**src/rtl/eq_band_ctrl_pkg.sv**
```systemverilog
// Shared types and constants for the equalizer user-control block.
// Latency: n/a (types, constants and one pure combinational helper).
// Backpressure: n/a.
package eq_band_ctrl_pkg;

   // State encoding is visible on o_state, so the values are fixed constants.
   typedef logic [2:0] state_t;
   localparam state_t S_INIT     = 3'd0;
   localparam state_t S_IDLE     = 3'd1;
   localparam state_t S_BAND_SEL = 3'd2;
   localparam state_t S_SET_GAIN = 3'd3;
   localparam state_t S_FLAT     = 3'd4;

   // Key event bit positions; a lower index has higher priority.
   localparam int KEY_BACK   = 0;
   localparam int KEY_SELECT = 1;
   localparam int KEY_UP     = 2;
   localparam int KEY_DOWN   = 3;

   // Keep only the highest-priority (lowest-index) event of the cycle.
   function automatic logic [3:0] first_key(input logic [3:0] ev);
      return ev & (~ev + 4'd1);
   endfunction

endpackage

```
**src/rtl/eq_band_ctrl_key_repeat.sv**
```systemverilog
// Key event generator: rising-edge event plus auto-repeat while held.
// Latency: event is combinational from key_i in the press cycle; repeats are counter timed.
// Backpressure: none; events are single-cycle pulses and are lost if the consumer ignores them.
// Ports: clk_i, rst_ni (async active-low), key_i (debounced level), evt_o (1-cycle event).
module eq_band_ctrl_key_repeat #(
   parameter logic [15:0] RPT_DLY = 16'd50000,
   parameter logic [15:0] RPT_PER = 16'd10000
) (
   input  logic clk_i,
   input  logic rst_ni,
   input  logic key_i,
   output logic evt_o
);

   logic        key_q;
   logic        rep_q, rep_d;
   logic [15:0] cnt_q, cnt_d;
   logic        rise, held, fire;

   // cnt_q holds the number of cycles since the last event while the key stays down;
   // rep_q selects between the initial delay and the repeat period.
   always_comb begin
      rise  = key_i & ~key_q;
      held  = key_i & key_q;
      fire  = held && (cnt_q == (rep_q ? RPT_PER : RPT_DLY));
      cnt_d = 16'd0;
      rep_d = 1'b0;
      if (rise) begin
         cnt_d = 16'd1;
      end else if (fire) begin
         cnt_d = 16'd1;
         rep_d = 1'b1;
      end else if (held) begin
         cnt_d = cnt_q + 16'd1;
         rep_d = rep_q;
      end
   end

   assign evt_o = rise | fire;

   always_ff @(posedge clk_i or negedge rst_ni) begin
      if (!rst_ni) begin
         key_q <= 1'b0;
         rep_q <= 1'b0;
         cnt_q <= 16'd0;
      end else begin
         key_q <= key_i;
         rep_q <= rep_d;
         cnt_q <= cnt_d;
      end
   end

endmodule

```
**src/rtl/eq_band_ctrl.sv**
```systemverilog
// User-control FSM for the N-band equalizer: codec init, band select, gain adjust, flat reset.
// Latency: a key event updates state/band/gain and loads the DSP update register on the next edge.
// Backpressure: while o_upd_valid is high, gain steps are dropped (never queued) until i_upd_ready.
// Ports: i_clk, i_rst_n, keys i_select/i_back/i_up/i_down, init o_init_start/i_init_done,
//        view o_state/o_band/o_gain, DSP update o_upd_valid/o_upd_band/o_upd_gain/i_upd_ready.
module eq_band_ctrl
   import eq_band_ctrl_pkg::*;
#(
   parameter int          NBAND     = 6,
   parameter int          GW        = 8,
   parameter int          GMAX      = 12,
   parameter logic [15:0] RPT_DLY   = 16'd50000,
   parameter logic [15:0] RPT_PER   = 16'd10000,
   parameter logic [23:0] FLAT_HOLD = 24'd200000,
   parameter bit          BAND_WRAP = 1'b0,
   localparam int         BW        = $clog2(NBAND)
) (
   input  logic          i_clk,
   input  logic          i_rst_n,
   input  logic          i_select,
   input  logic          i_back,
   input  logic          i_up,
   input  logic          i_down,
   output logic          o_init_start,
   input  logic          i_init_done,
   output logic [2:0]    o_state,
   output logic [BW-1:0] o_band,
   output logic [GW-1:0] o_gain,
   output logic          o_upd_valid,
   output logic [BW-1:0] o_upd_band,
   output logic [GW-1:0] o_upd_gain,
   input  logic          i_upd_ready
);

   typedef logic signed [GW-1:0] gain_t;

   localparam int            FW        = $clog2(NBAND + 1);
   localparam gain_t         G_MAX     = gain_t'(GMAX);
   localparam gain_t         G_MIN     = gain_t'(-GMAX);
   localparam logic [BW-1:0] BAND_LAST = BW'(NBAND - 1);
   localparam logic [FW-1:0] FLAT_END  = FW'(NBAND);

   state_t        state_q, state_d;
   logic [BW-1:0] band_q, band_d;
   gain_t         gain_q [NBAND];
   gain_t         gain_d [NBAND];
   logic          upd_vld_q, upd_vld_d;
   logic [BW-1:0] upd_band_q, upd_band_d;
   gain_t         upd_gain_q, upd_gain_d;
   logic          sel_q, back_q;
   logic [23:0]   hold_q, hold_d;
   logic [FW-1:0] flat_cnt_q, flat_cnt_d;

   logic          up_evt, dn_evt;
   logic [3:0]    key_raw, key_evt;
   logic          hold_run, flat_go;
   gain_t         cur_gain;

   eq_band_ctrl_key_repeat #(.RPT_DLY(RPT_DLY), .RPT_PER(RPT_PER)) u_rpt_up (
      .clk_i (i_clk), .rst_ni(i_rst_n), .key_i(i_up),   .evt_o(up_evt)
   );
   eq_band_ctrl_key_repeat #(.RPT_DLY(RPT_DLY), .RPT_PER(RPT_PER)) u_rpt_dn (
      .clk_i (i_clk), .rst_ni(i_rst_n), .key_i(i_down), .evt_o(dn_evt)
   );

   always_comb begin
      key_raw             = 4'd0;
      key_raw[KEY_BACK]   = i_back & ~back_q;
      key_raw[KEY_SELECT] = i_select & ~sel_q;
      key_raw[KEY_UP]     = up_evt;
      key_raw[KEY_DOWN]   = dn_evt;
      key_evt             = first_key(key_raw);
   end

   // The back edge in S_BAND_SEL already moves to S_IDLE, so the long-press timer only
   // counts cycles where back is held past its edge while in S_IDLE or S_BAND_SEL.
   assign hold_run = i_back & back_q & ((state_q == S_IDLE) | (state_q == S_BAND_SEL));
   assign hold_d   = hold_run ? hold_q + 24'd1 : 24'd0;
   assign flat_go  = hold_run && (hold_q == FLAT_HOLD - 24'd1);
   assign cur_gain = gain_q[band_q];

   always_comb begin
      state_d    = state_q;
      band_d     = band_q;
      gain_d     = gain_q;
      upd_vld_d  = upd_vld_q & ~i_upd_ready;
      upd_band_d = upd_band_q;
      upd_gain_d = upd_gain_q;
      flat_cnt_d = flat_cnt_q;
      case (state_q)
         S_INIT: begin
            if (i_init_done) state_d = S_IDLE;
         end
         S_IDLE, S_BAND_SEL: begin
            if (flat_go) begin
               state_d    = S_FLAT;
               flat_cnt_d = '0;
               for (int i = 0; i < NBAND; i++) gain_d[i] = '0;
            end else if (state_q == S_IDLE) begin
               if (key_evt[KEY_SELECT]) state_d = S_BAND_SEL;
            end else if (key_evt[KEY_BACK]) begin
               state_d = S_IDLE;
            end else if (key_evt[KEY_SELECT]) begin
               state_d = S_SET_GAIN;
            end else if (key_evt[KEY_UP]) begin
               if (band_q != BAND_LAST)  band_d = band_q + BW'(1);
               else if (BAND_WRAP)       band_d = '0;
            end else if (key_evt[KEY_DOWN]) begin
               if (band_q != '0)         band_d = band_q - BW'(1);
               else if (BAND_WRAP)       band_d = BAND_LAST;
            end
         end
         S_SET_GAIN: begin
            // A step needs an idle update port and a real change; otherwise it is dropped.
            if (key_evt[KEY_BACK]) begin
               state_d = S_BAND_SEL;
            end else if (!upd_vld_q) begin
               if (key_evt[KEY_UP] && (cur_gain < G_MAX)) begin
                  gain_d[band_q] = cur_gain + gain_t'(1);
                  upd_vld_d      = 1'b1;
                  upd_band_d     = band_q;
                  upd_gain_d     = cur_gain + gain_t'(1);
               end else if (key_evt[KEY_DOWN] && (cur_gain > G_MIN)) begin
                  gain_d[band_q] = cur_gain - gain_t'(1);
                  upd_vld_d      = 1'b1;
                  upd_band_d     = band_q;
                  upd_gain_d     = cur_gain - gain_t'(1);
               end
            end
         end
         S_FLAT: begin
            // Any update pending at entry completes first; flat updates then go out one per
            // handshake, and the last accept returns to idle.
            if (!upd_vld_q) begin
               if (flat_cnt_q < FLAT_END) begin
                  upd_vld_d  = 1'b1;
                  upd_band_d = BW'(flat_cnt_q);
                  upd_gain_d = '0;
                  flat_cnt_d = flat_cnt_q + FW'(1);
               end
            end else if (i_upd_ready && (flat_cnt_q == FLAT_END)) begin
               state_d = S_IDLE;
               band_d  = '0;
            end
         end
         default: state_d = S_INIT;
      endcase
   end

   always_ff @(posedge i_clk or negedge i_rst_n) begin
      if (!i_rst_n) begin
         state_q    <= S_INIT;
         band_q     <= '0;
         for (int i = 0; i < NBAND; i++) gain_q[i] <= '0;
         upd_vld_q  <= 1'b0;
         upd_band_q <= '0;
         upd_gain_q <= '0;
         sel_q      <= 1'b0;
         back_q     <= 1'b0;
         hold_q     <= 24'd0;
         flat_cnt_q <= '0;
      end else begin
         state_q    <= state_d;
         band_q     <= band_d;
         gain_q     <= gain_d;
         upd_vld_q  <= upd_vld_d;
         upd_band_q <= upd_band_d;
         upd_gain_q <= upd_gain_d;
         sel_q      <= i_select;
         back_q     <= i_back;
         hold_q     <= hold_d;
         flat_cnt_q <= flat_cnt_d;
      end
   end

   assign o_init_start = (state_q == S_INIT);
   assign o_state      = state_q;
   assign o_band       = band_q;
   assign o_gain       = cur_gain;
   assign o_upd_valid  = upd_vld_q;
   assign o_upd_band   = upd_band_q;
   assign o_upd_gain   = upd_gain_q;

endmodule
```
**config.mk**
```make
export PLATFORM = ihp-sg13g2
export DESIGN_NAME = eq_band_ctrl
export DESIGN_NICKNAME = d
export VERILOG_FILES = /design/src/rtl/eq_band_ctrl_pkg.sv /design/src/rtl/eq_band_ctrl_key_repeat.sv /design/src/rtl/eq_band_ctrl.sv
export SDC_FILE = /design/constraint.sdc
export NUM_CORES = 1
export LEC_CHECK = 0
export BUFFER_PORTS_ARGS = -buffer_cell sg13g2_buf_2
export CORE_ASPECT_RATIO = 1.25
export CORE_MARGIN = 20
export CORE_UTILIZATION = 42
export DETAILED_ROUTE_END_ITERATION = 8
export PLACE_DENSITY = 0.63
export SLEW_MARGIN = 30
export SYNTH_ARGS = -nofsm -noshare
export SYNTH_HDL_FRONTEND = slang
export SYNTH_SLANG_ARGS = --single-unit
export TNS_END_PERCENT = 20
```
**constraint.sdc**
```tcl
create_clock -name i_clk -period 4.3 [get_ports i_clk]
set_clock_uncertainty 0.05 [all_clocks]
set_input_delay 0.86 -clock i_clk [delete_from_list [all_inputs] [get_ports i_clk]]
set_output_delay 0.86 -clock i_clk [all_outputs]
set_load 0.03 [all_outputs]
```
==> metrics.md, run 1 <==
| Metric | Value |
|---|---|
| Status | complete, but fails checks |
| Failing checks | max-fanout violations |
| Overall via count from detail_route | 5789 |
| Hold Path Class | reg -> reg |
| Nets in the synthesized netlist | 751 |
| Post-CTS resize count | 0 |
| Clock transition time at the flip-flop clock pins of the worst setup and hold paths | 0.02 ns |
| Largest fanout of any net on the critical path | 8 |
| Part of the cycle the worst path needs | 72.1% |
| Buffers inserted during post-CTS setup optimization | 0 |
| Endpoint kind of the worst setup timing path | register |
| Maximum Capacitance Violations | 0 |
| Post-synthesis cell count | 743 |
| Metal2 layer wirelength in the final routing | 13500 um |
| Starting density of the core | 42.9% |
| Hpwl dp | 18700 um |
| Filler cells | 1662 |
| Arrival time reported for the critical path endpoint | 3.29 ns |
| Number of cells on the worst hold path | 1 |
| Number of nets at the end of the flow | 841 |
| Iteration-0 DRC Markers | 364 |
| PD cells | 315 nW/um^2 |
| Sinks on the clock net | 131 |
| Number of tap cells inserted | 0 |
| Synthesized-area fraction occupied by and/or/nand/nor cells | 19.8% |
| RePlAce Congestion | 0.497 |
| Setup CP Type | reg -> reg |
| Final Routed Wirelength | 24700 um |
| ANT cells | 0 |
| Maximum buffer depth of the clock tree | 3 |
| Main combinational cell family by area after synthesis | simple AND/OR/NAND/NOR gates |
| Area post-placement | 12700 um^2 |
| Buffer cell driving the clock tree root | sg13g2_buf_8 |
| Antenna Nets Post-Route | 0 |
| Remaining design rule violation count | 0 |
| Netlist area before placement | 12500 um^2 |
| # hold bufs at CTS | 0 |
| Layout overhead on the synthesized area | 14.1% |
| Startpoint type of the worst setup path | register |
| Hold Path Sink | u_rpt_dn.cnt_q[0] |
| Register bit total from synthesis | 131 |
| FF-to-FF Start | o_band[0] |
| Global-route congestion overflow total | 0 |
| Required time of the critical path | 4.49 ns |
| # port buffers | 34 |
| Pins over their fanout limit | 1 |
| Worst reg2reg path endpoint | gain_q[10] |
| Compound-gate portion of the synthesized area | 12.6% |
| Max IR drop VDD | 3530 uV |
| Average size of a mapped cell | 16.8 um^2 |
| Post-route minimum period | 3.10 ns |
| Netlist cell types | 33 |
| Overall fraction of global-route tracks in use | 7.49% |
| Multiplexer fraction of the synthesized cell area | 3.79% |
| Pleak | 1010 nW |
| Largest net degree at the start of global routing | 17 |
| Total of warnings raised by yosys | 1 |
| Setup TNS | 0 ns |
| Row count | 50 |
| Most common flop cell mapped by yosys | sg13g2_dfrbpq_1 |
| Number of max-slew violations in the final report | 0 |
| Proportion of layout cells with a drive suffix above 1 | 10.6% |
| RSZ-0062 raised after global routing | no |
| Number of iterations in the first detailed-routing pass | 5 |
| CORE AREA | 29000 um^2 |
| Transition time of the tightest slew-check pin | 0.677 ns |
| Average wire per cell in the routed design | 29.6 um |
| F_max | 0.322 GHz |
| Vias per inst | 6.94 |
| Wire length of the first global-routing pass | 38800 um |
| Fraction of the yosys area taken by sequential cells | 51.5% |
| Worst hold path startpoint | u_rpt_dn.key_q |
| Setup Viol. Count Final | 0 |
| Total length of routed Metal3 wires | 9690 um |
| Relative slew slack | 73.0% |
| Initial antenna violation count | 0 |
| Worst-case register-to-register setup slack | 1.20 ns |
| CTS H-tree lvls | 5 |
| Clock latency on the worst-skew pair | 0.36 ns |
| Parity-gate share of the synthesized area counting xor and xnor cells | 7.34% |
| Width of the chip | 194 um |
| Clock tree from TritonCTS | built |
| Number of clock buffers inserted by TritonCTS | 49 |
| Vias in the first global route | 5617 |
| Final Hold Violating Endpoints | 0 |
| Die boundary height | 233 um |
| Detail Route Metal4 WL | 1480 um |
| Top Ports | 35 |
| Number of cells traversed by the worst register-to-register path | 13 |
| Summed area of non-filler cells in the final layout | 14200 um^2 |
| Die ar. | 45100 um^2 |
==> power by group <==
part / internal [mW] / total, mW / switching, mW
Combinational: 0.328 / 0.989 / 0.660
Clock: 1.10 / 1.55 / 0.445
Sequential: 1.86 / 1.94 / 0.0775
==> sequential cells by signal, summed over array words and instances (netlist names), 8 cells and up <==
name            flops
u_rpt_dn.cnt_q     16
hold_q             24
o_upd_gain          8
u_rpt_up.cnt_q     16
gain_q             48
==> cell type report <==
class	instances	area, um^2	share of cell area (%)
Clock buffer	49	1500	10.6
Clock inverter	3	16.3	0.115
Inverter	30	165	1.16
Multi-Input combinational cell	535	5420	38.1
Sequential cell	131	6420	45.2
Timing Repair Buffer	86	686	4.83
==> per-stage QoR <==
stage          instances  hold WS (ns)  power (mW)  setup WS, ns  util [%]
6_report             834         0.230        4.48          1.20      48.9
3_5_place_dp         782         0.225        2.93          1.16      43.7
4_1_cts              834         0.231        4.49          1.28      48.9
2_1_floorplan        743         0.206        2.62          1.85         -
5_1_grt              834         0.252        4.66         0.927      48.9
3_3_place_gp         782         0.220        2.92          1.23      43.7
==> per-layer routing <==
metal | vias to the layer above | GRT usage (%) | part of all wire [%]
Metal3 | 221 | 10.5 | 39
Metal5 | - | 0 | 0.14
Metal2 | 2729 | 20.2 | 55
Metal1 | 2834 | - | -
Metal4 | 5 | 0.174 | 6.0
==> cell usage after synthesis, types with 12 or more instances <==
cell type	instances	area [um^2]
sg13g2_nor3_1	15	136
sg13g2_o21ai_1	116	1050
sg13g2_nand2b_1	18	163
sg13g2_a21oi_1	28	254
sg13g2_nand4_1	15	163
sg13g2_xnor2_1	39	566
sg13g2_nor2b_1	12	109
sg13g2_inv_1	29	158
sg13g2_nor2_1	92	668
sg13g2_buf_1	30	218
sg13g2_mux2_1	26	472
sg13g2_nand3_1	25	227
sg13g2_nand2_1	47	341
sg13g2_or2_1	12	109
sg13g2_xor2_1	24	348
sg13g2_dfrbpq_1	131	6420
sg13g2_nor4_1	12	131
==> cell families (layout without fill, tap and decap cells) <==
| group | count (synthesis) | count (layout) |
|---|---|---|
| AO/OA/AOI/OAI | 164 | 164 |
| multiplexers | 26 | 26 |
| AND/OR/NAND/NOR | 282 | 282 |
| buffers and inverters | 77 | 168 |
| flip-flops | 131 | 131 |
| XOR/XNOR | 63 | 63 |
==> worst max-delay path, cell delays in order, from the launching register on <==
cell	delay (ns)
sg13g2_dfrbpq_1	0.25
sg13g2_buf_1	0.19
sg13g2_buf_1	0.21
sg13g2_mux2_1	0.15
sg13g2_nand2b_1	0.06
sg13g2_a221oi_1	0.54
sg13g2_a221oi_1	0.40
sg13g2_or2_1	0.19
sg13g2_a21oi_1	0.15
sg13g2_buf_1	0.19
sg13g2_buf_1	0.18
sg13g2_buf_1	0.20
sg13g2_or2_1	0.15
sg13g2_o21ai_1	0.06
==> how the worst max path moves through the flow <==
stage	start	to	slack (ns)	depth (start not counted)
after global routing	o_band[0]	gain_q[3]	0.93	11
final	o_band[0]	gain_q[10]	1.20	13
after detailed placement	i_up	o_upd_gain[6]	1.16	10
after global placement	i_up	o_upd_gain[6]	1.23	10
after CTS	o_band[0]	o_upd_gain[6]	1.28	11
after floorplan	i_up	o_upd_gain[1]	1.85	12
==> cell usage in the layout, fill, tap and decap left out, types with 15 or more instances in the layout <==
| cell type | instances |
|---|---|
| sg13g2_nand3_1 | 25 |
| sg13g2_buf_1 | 52 |
| sg13g2_nand2_1 | 47 |
| sg13g2_nor2_1 | 92 |
| sg13g2_inv_1 | 32 |
| sg13g2_nor3_1 | 15 |
| sg13g2_xnor2_1 | 39 |
| sg13g2_dfrbpq_1 | 131 |
| sg13g2_xor2_1 | 24 |
| sg13g2_buf_8 | 33 |
| sg13g2_buf_2 | 34 |
| sg13g2_o21ai_1 | 116 |
| sg13g2_mux2_1 | 26 |
| sg13g2_nand4_1 | 15 |
| sg13g2_nand2b_1 | 18 |
| sg13g2_buf_16 | 16 |
| sg13g2_a21oi_1 | 28 |
No activity file was read; power rests on OpenSTA's default activity.
==> run 2, diff against run 1 <==
--- a/config.mk
+++ b/config.mk
@@ -10,7 +10,7 @@
 export CORE_MARGIN = 20
 export CORE_UTILIZATION = 42
 export DETAILED_ROUTE_END_ITERATION = 8
-export PLACE_DENSITY = 0.63
+export PLACE_DENSITY = 0.65
 export SLEW_MARGIN = 30
 export SYNTH_ARGS = -nofsm -noshare
 export SYNTH_HDL_FRONTEND = slang
==> constraint.sdc (replaced) <==
create_clock -name i_clk -period 2.7 [get_ports i_clk]
set_clock_uncertainty 0.05 [all_clocks]
set_input_delay 0.54 -clock i_clk [delete_from_list [all_inputs] [get_ports i_clk]]
set_output_delay 0.54 -clock i_clk [all_outputs]
set_load 0.03 [all_outputs]
==> run 2 against run 1 <==
Effect of this change:
- the flow still finishes with violations (max-fanout violations)
- final cell count rose by 3.0%
- maximum frequency rose by 27%
- worst hold slack worse by 0.0011 ns
- register-to-register slack worse by 0.94 ns
- largest cell class unchanged
- routed wire length down 5.9%
- via count down 3.4%
- sequential power rose by 59%
- count of clock-buffer cells in the layout did not move
- critical path type unchanged
==> metrics.md, run 2 (synthesis results as in run 1) <==
| Metric | Value |
|---|---|
| RSZ-0062 raised after global routing | no |
| RePlAce Congestion | 0.498 |
| Layout overhead on the synthesized area | 15.8% |
| Relative slew slack | 78.9% |
| Largest delay share family, worst path | compound AO/OA/AOI/OAI gates |
| Largest register FFs | 48 |
| Proportion of layout cells with a drive suffix above 1 | 11.1% |
| Status | complete, but fails checks |
| Final Routed Wirelength | 23200 um |
| Hpwl dp | 17800 um |
| Maximum Capacitance Violations | 0 |
| Filler cells | 1677 |
| Top library cells by usage in the layout, fill and taps aside | 131 x sg13g2_dfrbpq_1, 116 x sg13g2_o21ai_1, 92 x sg13g2_nor2_1 |
| Average wire per cell in the routed design | 27.1 um |
| Buffer cell driving the clock tree root | sg13g2_buf_8 |
| Antenna Nets Post-Route | 0 |
| Clock transition time at the flip-flop clock pins of the worst setup and hold paths | 0.02 ns |
| Startpoint type of the worst setup path | register |
| Largest regs | gain_q: 48 flops, hold_q: 24 flops |
| ANT cells | 0 |
| Sinks on the clock net | 131 |
| Overall via count from detail_route | 5591 |
| Setup TNS | 0 ns |
| Wire length of the first global-routing pass | 37100 um |
| Clock latency on the worst-skew pair | 0.37 ns |
| Iteration-0 DRC Markers | 286 |
| Max IR drop VDD | 4330 uV |
| Arrival time reported for the critical path endpoint | 2.61 ns |
| Worst path max stage delay | 0.36 ns |
| Critical path buffer and inverter count | 5 |
| Row count | 50 |
| Setup CP Type | reg -> reg |
| Part of the cycle the worst path needs | 90.3% |
| Util after Layout | 49.7% |
| Final Hold Violating Endpoints | 0 |
| Commonest non-fill, non-tap cell in the layout | sg13g2_dfrbpq_1 |
| CORE AREA | 29000 um^2 |
| Number of nets at the end of the flow | 866 |
| Vias in the first global route | 5659 |
| Required time of the critical path | 2.87 ns |
| PD cells | 496 nW/um^2 |
| Cell breakdown of the critical path | buf_2 -> buf_2 -> buf_1 -> o21ai_1 -> a221oi_1 -> and2_1 -> a221oi_1 -> or2_1 -> a21oi_1 -> buf_1 -> buf_1 -> o21ai_1 -> o21ai_1 |
| # port buffers | 34 |
| Vias per inst | 6.51 |
| Setup Viol. Count Final | 0 |
| Width of the chip | 194 um |
| Top Ports | 35 |
| Endpoint kind of the worst setup timing path | register |
| Global-route congestion overflow total | 0 |
| Pins over their fanout limit | 1 |
| Post-route minimum period | 2.44 ns |
| Slowest library cell on the worst path | sg13g2_a221oi_1 |
| Failing checks | max-fanout violations |
| # hold bufs at CTS | 0 |
| Biggest register | gain_q |
| F_max | 0.410 GHz |
| Largest net degree at the start of global routing | 17 |
| Overall fraction of global-route tracks in use | 7.07% |
| Largest fanout of any net on the critical path | 8 |
| Pleak | 996 nW |
| Hold Path Class | in -> reg |
| Number of max-slew violations in the final report | 0 |
| Initial antenna violation count | 0 |
| Transition time of the tightest slew-check pin | 0.528 ns |
| Starting density of the core | 42.9% |
| Remaining design rule violation count | 0 |
| Die boundary height | 233 um |
| Number of clock buffers inserted by TritonCTS | 49 |
| Maximum buffer depth of the clock tree | 3 |
| Number of iterations in the first detailed-routing pass | 4 |
| CTS H-tree lvls | 5 |
| Number of tap cells inserted | 0 |
| Clock tree from TritonCTS | built |
| Die ar. | 45100 um^2 |
## run 2: final timing paths
check                               start                  to  slack, ns  depth (start not counted)
min in group asynchronous         i_rst_n       o_upd_gain[3]       0.37                          1
min                                i_back              back_q       0.23                          1
max reg2reg                     o_band[0]          gain_q[12]       0.26                         13
min reg2reg                u_rpt_dn.key_q   u_rpt_dn.cnt_q[0]       0.23                          1
max in group asynchronous         i_rst_n  u_rpt_dn.cnt_q[11]       1.51                          4
max                             o_band[0]          gain_q[12]       0.26                         13
## run 2: routing by layer
metal | vias to the layer above | track usage, % | routed length, um
Metal1 | 2885 | - | -
Metal3 | 122 | 11.0 | 9880
Metal5 | - | 0 | 0
Metal2 | 2584 | 17.9 | 12800
Metal4 | 0 | 0 | 605
## run 2: where the power goes
| part | switching [mW] | internal, mW |
|---|---|---|
| Combinational | 1.06 | 0.569 |
| Clock | 0.698 | 1.76 |
| Sequential | 0.116 | 2.97 |
## run 2: worst reg2reg max path, stage delays in order (launching register included)
cell and delay (ns):
sg13g2_dfrbpq_1 0.21, sg13g2_buf_2 0.14, sg13g2_buf_2 0.15, sg13g2_buf_1 0.12, sg13g2_o21ai_1 0.09, sg13g2_a221oi_1 0.36, sg13g2_and2_1 0.17, sg13g2_a221oi_1 0.11
sg13g2_or2_1 0.16, sg13g2_a21oi_1 0.20, sg13g2_buf_1 0.21, sg13g2_buf_1 0.18, sg13g2_o21ai_1 0.09, sg13g2_o21ai_1 0.06
## run 2: stage by stage
| step | setup WS [ns] | instance area (um^2) | power, mW | hold WS (ns) | instances |
|---|---|---|---|---|---|
| global route | 0.0729 | 14400 | 7.48 | 0.174 | 859 |
| CTS | 0.186 | 14400 | 7.17 | 0.212 | 857 |
| global placement | 0.246 | 12900 | 4.71 | 0.221 | 805 |
| floorplan | 0.502 | 12500 | 4.18 | 0.206 | 743 |
| detailed placement | 0.200 | 12900 | 4.71 | 0.229 | 805 |
| finish | 0.262 | 14400 | 7.16 | 0.229 | 859 |
## run 2: final cells by class
cell class	count	area [um^2]	share of cell area, %
Clock buffer	49	1500	10.4
Clock inverter	3	16.3	0.113
Inverter	30	165	1.14
Multi-Input combinational cell	535	5420	37.6
Sequential cell	131	6420	44.5
Timing Repair Buffer	111	905	6.28
## run 2: repair_timing
action                                  in CTS  in global routing
setup buffers                                0                  2
gates resized for setup                      0                  0
endpoints found under the setup margin       0                 27
